==> src/rtl/sm83_pkg.sv <==
// Shared types and constants for the SM83 OAM DMA block.
package sm83_pkg;

   typedef logic [15:0] addr_t;
   typedef logic [7:0]  data_t;

   typedef enum logic [1:0] {
      IDLE  = 2'd0,
      START = 2'd1,
      XFER  = 2'd2
   } dma_state_t;

   localparam addr_t OAM_BASE              = 16'hFE00;
   localparam int    OAM_DMA_LEN           = 160;
   localparam addr_t DMA_REG_ADDR_DEFAULT  = 16'hFF46;

   // Sources in echo RAM (E000-FFFF) alias work RAM 8 KiB lower.
   function automatic data_t echo_remap(input data_t hi);
      return (hi >= 8'hE0) ? data_t'(hi - 8'h20) : hi;
   endfunction

endpackage

==> src/rtl/oam_dma_if.sv <==
// CPU register port and memory bus of the OAM DMA engine.
interface oam_dma_if;
   import sm83_pkg::*;

   logic  reg_wen;
   addr_t reg_addr;
   data_t reg_wdata;
   data_t reg_rdata;
   addr_t mem_r_addr;
   data_t mem_r_data;
   logic  mem_wen;
   addr_t mem_w_addr;
   data_t mem_w_data;
   logic  busy;
   logic  cpu_block;

   modport master (
      input  reg_wen, reg_addr, reg_wdata, mem_r_data,
      output reg_rdata, mem_r_addr, mem_wen, mem_w_addr, mem_w_data, busy, cpu_block
   );

   modport slave (
      output reg_wen, reg_addr, reg_wdata, mem_r_data,
      input  reg_rdata, mem_r_addr, mem_wen, mem_w_addr, mem_w_data, busy, cpu_block
   );

endinterface

==> src/rtl/dma_pacer.sv <==
// Per-byte pacing counter: one period of CYCLES_PER_BYTE clocks, phase 0 first.
module dma_pacer #(
   parameter int CYCLES_PER_BYTE = 4
) (
   input  logic clk,
   input  logic rst,
   input  logic clear,
   input  logic enable,
   output logic phase0,
   output logic period_end
);

   localparam int CW = $clog2(CYCLES_PER_BYTE);
   localparam logic [CW-1:0] LAST = CW'(CYCLES_PER_BYTE - 1);

   logic [CW-1:0] cnt;

   always_ff @(posedge clk or posedge rst) begin
      if (rst) begin
         cnt <= '0;
      end else if (clear) begin
         cnt <= '0;
      end else if (enable) begin
         cnt <= period_end ? '0 : cnt + 1'b1;
      end
   end

   assign phase0     = (cnt == '0);
   assign period_end = (cnt == LAST);

endmodule

==> src/rtl/oam_dma.sv <==
// OAM DMA engine: copies 160 bytes from {src_hi,00} to FE00, one byte per pacing period.
//
// state | meaning
// IDLE  | no transfer, bus outputs quiet
// START | one silent pacing period after a trigger write
// XFER  | bytes 0..159: phase 0 reads source, phase 1 writes OAM
module oam_dma
   import sm83_pkg::*;
#(
   parameter int    CYCLES_PER_BYTE = 4,
   parameter addr_t DMA_REG_ADDR    = DMA_REG_ADDR_DEFAULT
) (
   input  logic       clk,
   input  logic       rst,
   oam_dma_if.master  bus
);

   dma_state_t state, state_nxt;
   data_t      src_hi;
   data_t      data_q;
   logic [7:0] idx;
   logic       ph1_q;
   logic       trig;
   logic       pace_en;
   logic       phase0;
   logic       period_end;
   logic       last_byte;
   addr_t      src_base;

   assign trig      = bus.reg_wen && (bus.reg_addr == DMA_REG_ADDR);
   assign pace_en   = (state != IDLE);
   assign last_byte = (idx == 8'(OAM_DMA_LEN - 1));
   assign src_base  = {echo_remap(src_hi), 8'h00};

   dma_pacer #(
      .CYCLES_PER_BYTE (CYCLES_PER_BYTE)
   ) u_pacer (
      .clk        (clk),
      .rst        (rst),
      .clear      (trig),
      .enable     (pace_en),
      .phase0     (phase0),
      .period_end (period_end)
   );

   always_ff @(posedge clk or posedge rst) begin
      if (rst) state <= IDLE;
      else     state <= state_nxt;
   end

   always_comb begin
      state_nxt = state;
      if (trig) begin
         state_nxt = START;
      end else begin
         case (state)
            IDLE:    state_nxt = IDLE;
            START:   if (period_end) state_nxt = XFER;
            XFER:    if (period_end && last_byte) state_nxt = IDLE;
            default: state_nxt = IDLE;
         endcase
      end
   end

   // ph1_q marks the clock after phase 0, so the write uses the byte just captured.
   always_ff @(posedge clk or posedge rst) begin
      if (rst) begin
         src_hi <= 8'h00;
         data_q <= 8'h00;
         idx    <= 8'h00;
         ph1_q  <= 1'b0;
      end else begin
         if (trig) begin
            src_hi <= bus.reg_wdata;
            idx    <= 8'h00;
         end else if (state == XFER && period_end) begin
            idx <= last_byte ? 8'h00 : idx + 8'h01;
         end
         if (state == XFER && phase0) data_q <= bus.mem_r_data;
         ph1_q <= (state == XFER) && phase0 && !trig;
      end
   end

   always_comb begin
      bus.reg_rdata  = src_hi;
      bus.busy       = (state != IDLE);
      bus.cpu_block  = 1'b0;
      bus.mem_r_addr = 16'h0000;
      bus.mem_wen    = 1'b0;
      bus.mem_w_addr = 16'h0000;
      bus.mem_w_data = 8'h00;
      if (state == XFER) begin
         bus.cpu_block = 1'b1;
         if (phase0) bus.mem_r_addr = src_base + {8'h00, idx};
         if (ph1_q) begin
            bus.mem_wen    = 1'b1;
            bus.mem_w_addr = OAM_BASE + {8'h00, idx};
            bus.mem_w_data = data_q;
         end
      end
   end

endmodule

==> src/flat_wrapper.sv <==
// flat-port wrapper written by rule: the top's interface ports become plain ports
module oam_dma_flat import sm83_pkg::*;
#(
   parameter int    CYCLES_PER_BYTE = 4,
   parameter addr_t DMA_REG_ADDR    = DMA_REG_ADDR_DEFAULT
)
  (clk, rst, bus_reg_wen, bus_reg_addr, bus_reg_wdata, bus_mem_r_data, bus_reg_rdata, bus_mem_r_addr, bus_mem_wen, bus_mem_w_addr, bus_mem_w_data, bus_busy, bus_cpu_block);
  oam_dma_if bus_i ();
  input  logic clk;
  input  logic rst;
  input wire logic [$bits(bus_i.reg_wen)-1:0] bus_reg_wen;
  input wire logic [$bits(bus_i.reg_addr)-1:0] bus_reg_addr;
  input wire logic [$bits(bus_i.reg_wdata)-1:0] bus_reg_wdata;
  input wire logic [$bits(bus_i.mem_r_data)-1:0] bus_mem_r_data;
  output wire logic [$bits(bus_i.reg_rdata)-1:0] bus_reg_rdata;
  output wire logic [$bits(bus_i.mem_r_addr)-1:0] bus_mem_r_addr;
  output wire logic [$bits(bus_i.mem_wen)-1:0] bus_mem_wen;
  output wire logic [$bits(bus_i.mem_w_addr)-1:0] bus_mem_w_addr;
  output wire logic [$bits(bus_i.mem_w_data)-1:0] bus_mem_w_data;
  output wire logic [$bits(bus_i.busy)-1:0] bus_busy;
  output wire logic [$bits(bus_i.cpu_block)-1:0] bus_cpu_block;
  assign bus_i.reg_wen = bus_reg_wen;
  assign bus_i.reg_addr = bus_reg_addr;
  assign bus_i.reg_wdata = bus_reg_wdata;
  assign bus_i.mem_r_data = bus_mem_r_data;
  assign bus_reg_rdata = bus_i.reg_rdata;
  assign bus_mem_r_addr = bus_i.mem_r_addr;
  assign bus_mem_wen = bus_i.mem_wen;
  assign bus_mem_w_addr = bus_i.mem_w_addr;
  assign bus_mem_w_data = bus_i.mem_w_data;
  assign bus_busy = bus_i.busy;
  assign bus_cpu_block = bus_i.cpu_block;
  oam_dma #(.CYCLES_PER_BYTE(CYCLES_PER_BYTE), .DMA_REG_ADDR(DMA_REG_ADDR)) u_core (.clk(clk), .rst(rst), .bus(bus_i));
endmodule
==> config.mk <==
export PLATFORM = ihp-sg13g2
export DESIGN_NAME = oam_dma_flat
export DESIGN_NICKNAME = d
export VERILOG_FILES = /design/src/rtl/sm83_pkg.sv /design/src/rtl/oam_dma_if.sv /design/src/rtl/dma_pacer.sv /design/src/rtl/oam_dma.sv /design/src/flat_wrapper.sv
export SDC_FILE = /design/constraint.sdc
export NUM_CORES = 1
export LEC_CHECK = 0
export BUFFER_PORTS_ARGS = -buffer_cell sg13g2_buf_2
export CAP_MARGIN = 20
export CORE_MARGIN = 24
export CORE_UTILIZATION = 25
export CTS_CLUSTER_DIAMETER = 80
export DETAILED_ROUTE_END_ITERATION = 10
export SYNTH_ARGS = -nofsm -noshare
export SYNTH_HDL_FRONTEND = slang
export SYNTH_SLANG_ARGS = --single-unit
==> constraint.sdc <==
create_clock -name clk -period 1.4 [get_ports clk]
set_input_delay 0.07 -clock clk [delete_from_list [all_inputs] [get_ports clk]]
set_output_delay 0.07 -clock clk [all_outputs]
set_load 0.005 [all_outputs]
==> results.sh <==
export IMPL_status="finished, final reports clean"
export IMPL_p_sw_share_pct=20.71
export IMPL_worst_pin_slew_ns=0.2381
export IMPL_grt_pass1_wl_mm=10.33
export IMPL_final_cell_mix="buf_2 (89), and2_1 (36), dfrbpq_1 (29)"
export IMPL_use_metal4_pct=0
export IMPL_n_tap_cell=0
export IMPL_synth_comb_area_leader="simple AND/OR/NAND/NOR gates"
export IMPL_path_cells="nand2b_1 > inv_2 > and2_1 > buf_1 > and2_1 > buf_2"
export IMPL_drcViolationCount=0
export IMPL_areaGrowthSynthToFinish_pct=31.94
export IMPL_setup_viol_count_final=0
export IMPL_slew_viol_final=0
export IMPL_vias=1303
export IMPL_worstHoldEndpoint="u_core.bus.reg_rdata[5]"
export IMPL_finalHoldViolCount=0
export IMPL_postSynthAreaPerCell_um2=17.62
export IMPL_grt_start_max_net_pins=9
export IMPL_synthSimpleGateAreaFrac_pct=25.36
export IMPL_rsz0062_at_grt="false"
export IMPL_synth_seq_cells=29
export IMPL_drt_total_wl_mm=7.172
export IMPL_fanout_violations=0
export IMPL_ant_nets=0
export IMPL_cellLeakagePower_uw=0.4596
export IMPL_relSlewSlack_pct=90.50
export IMPL_critical_path_most_common_cell="and2_1"
export IMPL_clockBufferDepth=2
export IMPL_drt_pass1_iter_count=4
export IMPL_gr_usage_metal2_pct=9.051
export IMPL_hold_slack_ns=0.04086
export IMPL_cts_root_buf="buf_4"
export IMPL_fin_cells=254
export IMPL_slowest_stage="dfrbpq_1"
export IMPL_dr_wl_metal3_mm=3.537
export IMPL_grt_pass1_vias=1413
export IMPL_fp_dieH_um=153.5
export IMPL_comb_power_share_pct=16.7
export IMPL_fin_worst_skew_ns=0.004950
export IMPL_synth_warnings=1
export IMPL_crit_arrival_ns=1.18
export IMPL_synth_compound_area_share_pct=3.390
export IMPL_port_buffers=84
export IMPL_switchingPower_uw=482.5
export IMPL_clock_power_share_pct=19.3
export IMPL_die_w_um=153.5
export IMPL_synthMuxAreaShare_pct=11.08
export IMPL_synth_area_um2=2783
export IMPL_min_from="bus_reg_wdata[5]"
export IMPL_holdPathStages=2
export IMPL_cp_buffers_inverters=3
export IMPL_synth_largest_area_cell="dfrbpq_1"
export IMPL_via_per_inst=5.130
export IMPL_synth_top_area_share_pct=51.04
export IMPL_wl_metal2_mm=3.602
export IMPL_crit_required_ns=1.33
export IMPL_synth_area_leaders="dfrbpq_1 (51%), and2_1 (12%), mux2_1 (11%)"
export IMPL_setup_tns_ns=0
export IMPL_post_cts_resize_count=0
export IMPL_critPathKind="reg -> out"
export IMPL_seqPwrFrac_pct=64.0
export IMPL_slowest_delay_ns=0.18
export IMPL_regToRegSetupSlack_ns=0.37
export IMPL_min_period_over_period_pct=89.36
export IMPL_syn_instance_count=158
export IMPL_reg2reg_depth=4
export IMPL_critPathCaptureType="primary output"
export IMPL_grt_overflow=0
export IMPL_synthXorXnorAreaFrac_pct=3.129
export IMPL_n_antenna_cell=0
export IMPL_grt_total_usage_pct=4.070
export IMPL_min_path_type="in -> reg"
export IMPL_start_util_pct=25.94
export IMPL_antenna_found_initial=0
export IMPL_cts_sinks=29
export IMPL_layout_nets=288
export IMPL_ys_types=27
export IMPL_clk_latency_ns=0.22
export IMPL_irDropWorstVdd_mv=5.826
export IMPL_crit_fanout=8
export IMPL_grt_most_used_layer="Metal2"
export IMPL_synth_seq_area_share_pct=51.04
export IMPL_cts_tree="built"
export IMPL_drive_gt1_share_pct=39.76
export IMPL_dp_cells=242
export IMPL_final_common_cell="buf_2"
export IMPL_cap_violations=0
export IMPL_cp_top_family="simple AND/OR/NAND/NOR gates"
export IMPL_start_kind="flip-flop"
export IMPL_fmax_ghz=0.7993
export IMPL_period_minus_slack_ns=1.251
export IMPL_cts_buffers=9
export IMPL_holdBufCountCts=0
export IMPL_r2r_end="u_core.idx[7]"
export IMPL_dpl_hpwl_mm=5.940
export IMPL_metal3_usage_pct=7.379
export IMPL_p_per_area_nw_per_um2=634.3
export IMPL_p_int_uw=1847
export IMPL_wl_metal4_um=32
export IMPL_num_io_pins=86
export IMPL_place_congestion=0.5931
export IMPL_path_clk_slew_ns=0.04
export IMPL_wl_per_cell_um=28.24
export IMPL_postCtsSetupBuffers=0
export IMPL_syn_nets=193
export IMPL_drt_iter0_drc=26
export IMPL_core_area_um2=10730
export IMPL_ctsHtreeMaxLevel=3
export IMPL_rows=27
export IMPL_crit_reg2reg_launch="u_core.idx[2]"
export IMPL_dieArea_um2=23570
==> cells in the mapped netlist <==
| cell | count |
|---|---|
| a21o_1 | 1 |
| a21oi_1 | 5 |
| and2_1 | 36 |
| and3_1 | 1 |
| and4_1 | 1 |
| buf_1 | 9 |
| buf_2 | 3 |
| buf_4 | 1 |
| buf_8 | 1 |
| dfrbpq_1 | 29 |
| inv_1 | 4 |
| inv_2 | 1 |
| mux2_1 | 17 |
| nand2_1 | 6 |
| nand2b_1 | 2 |
| nand3_1 | 4 |
| nand4_1 | 7 |
| nor2_1 | 10 |
| nor2b_1 | 5 |
| nor3_2 | 1 |
| nor4_2 | 1 |
| o21ai_1 | 4 |
| or2_1 | 1 |
| or3_1 | 1 |
| tielo | 1 |
| xnor2_1 | 2 |
| xor2_1 | 4 |
==> cell type report <==
type,count,area [µm²]
Clock inverter,3,16.33
Inverter,5,29.03
Timing Repair Buffer,98,872.7
Multi-Input combinational cell,109,1196
Clock buffer,9,130.6
Sequential cell,29,1421
Fill cell,709,7056
Tie cell,1,7.258
==> per-stage QoR <==
step                total power (µW)  utilization, %  setup slack, ns  instance area [µm²]
CTS                             2359           34.18          0.03701                 3667
detailed placement              1902           32.81           0.2808                 3520
global placement                1889           32.81           0.3373                 3520
global route                    2450           34.23         0.006028                 3672
finish                          2329           34.23           0.1489                 3672
floorplan                       1734               -           0.4569                 2783
==> worst max path at each step <==
stage	startpoint	depth (start not counted)	end
finish	u_core.state[0]	6	bus_mem_w_addr[6]
CTS	u_core.state[0]	6	bus_mem_r_addr[2]
global placement	bus_reg_addr[15]	7	u_core.bus.reg_rdata[4]
global route	u_core.state[1]	6	bus_mem_r_addr[2]
floorplan	u_core.state[0]	4	u_core.data_q[2]
detailed placement	u_core.state[0]	6	bus_mem_r_addr[2]
==> cell families (layout without fill, tap and decap cells) <==
| family | after synthesis | in the layout |
|---|---|---|
| simple gates | 76 | 76 |
| other cells | 1 | 1 |
| flops | 29 | 29 |
| compound gates | 10 | 10 |
| buf+inv | 19 | 115 |
| xor+xnor | 6 | 6 |
| mux | 17 | 17 |
==> sequential cells by signal (all words and copies together) (netlist names) <==
register	cells
u_core.state	2
u_core.idx	8
u_core.u_pacer.cnt	2
u_core.ph1_q	1
u_core.data_q	8
u_core.bus.reg_rdata	8
==> worst register-to-register path: stages, from the launching register on <==
cell and delay, ns:
dfrbpq_1 0.25, and4_1 0.22, nand4_1 0.21, mux2_1 0.18, a21oi_1 0.07
==> layer usage <==
| metal | up-vias | part of all wire, % |
|---|---|---|
| Metal1 | 730 | - |
| Metal2 | 571 | 50 |
| Metal4 | 0 | 0.45 |
| Metal5 | - | 0 |
| Metal3 | 2 | 49 |
==> power by group through the flow <==
stage	clock [µW]	combinational, µW	sequential [µW]
2_1_floorplan	0	264	1470
3_3_place_gp	0	388	1500
3_5_place_dp	0	397	1500
4_1_cts	465	402	1490
5_1_grt	497	437	1510
6_report	450	389	1490
No activity file was read; power rests on OpenSTA's default activity.
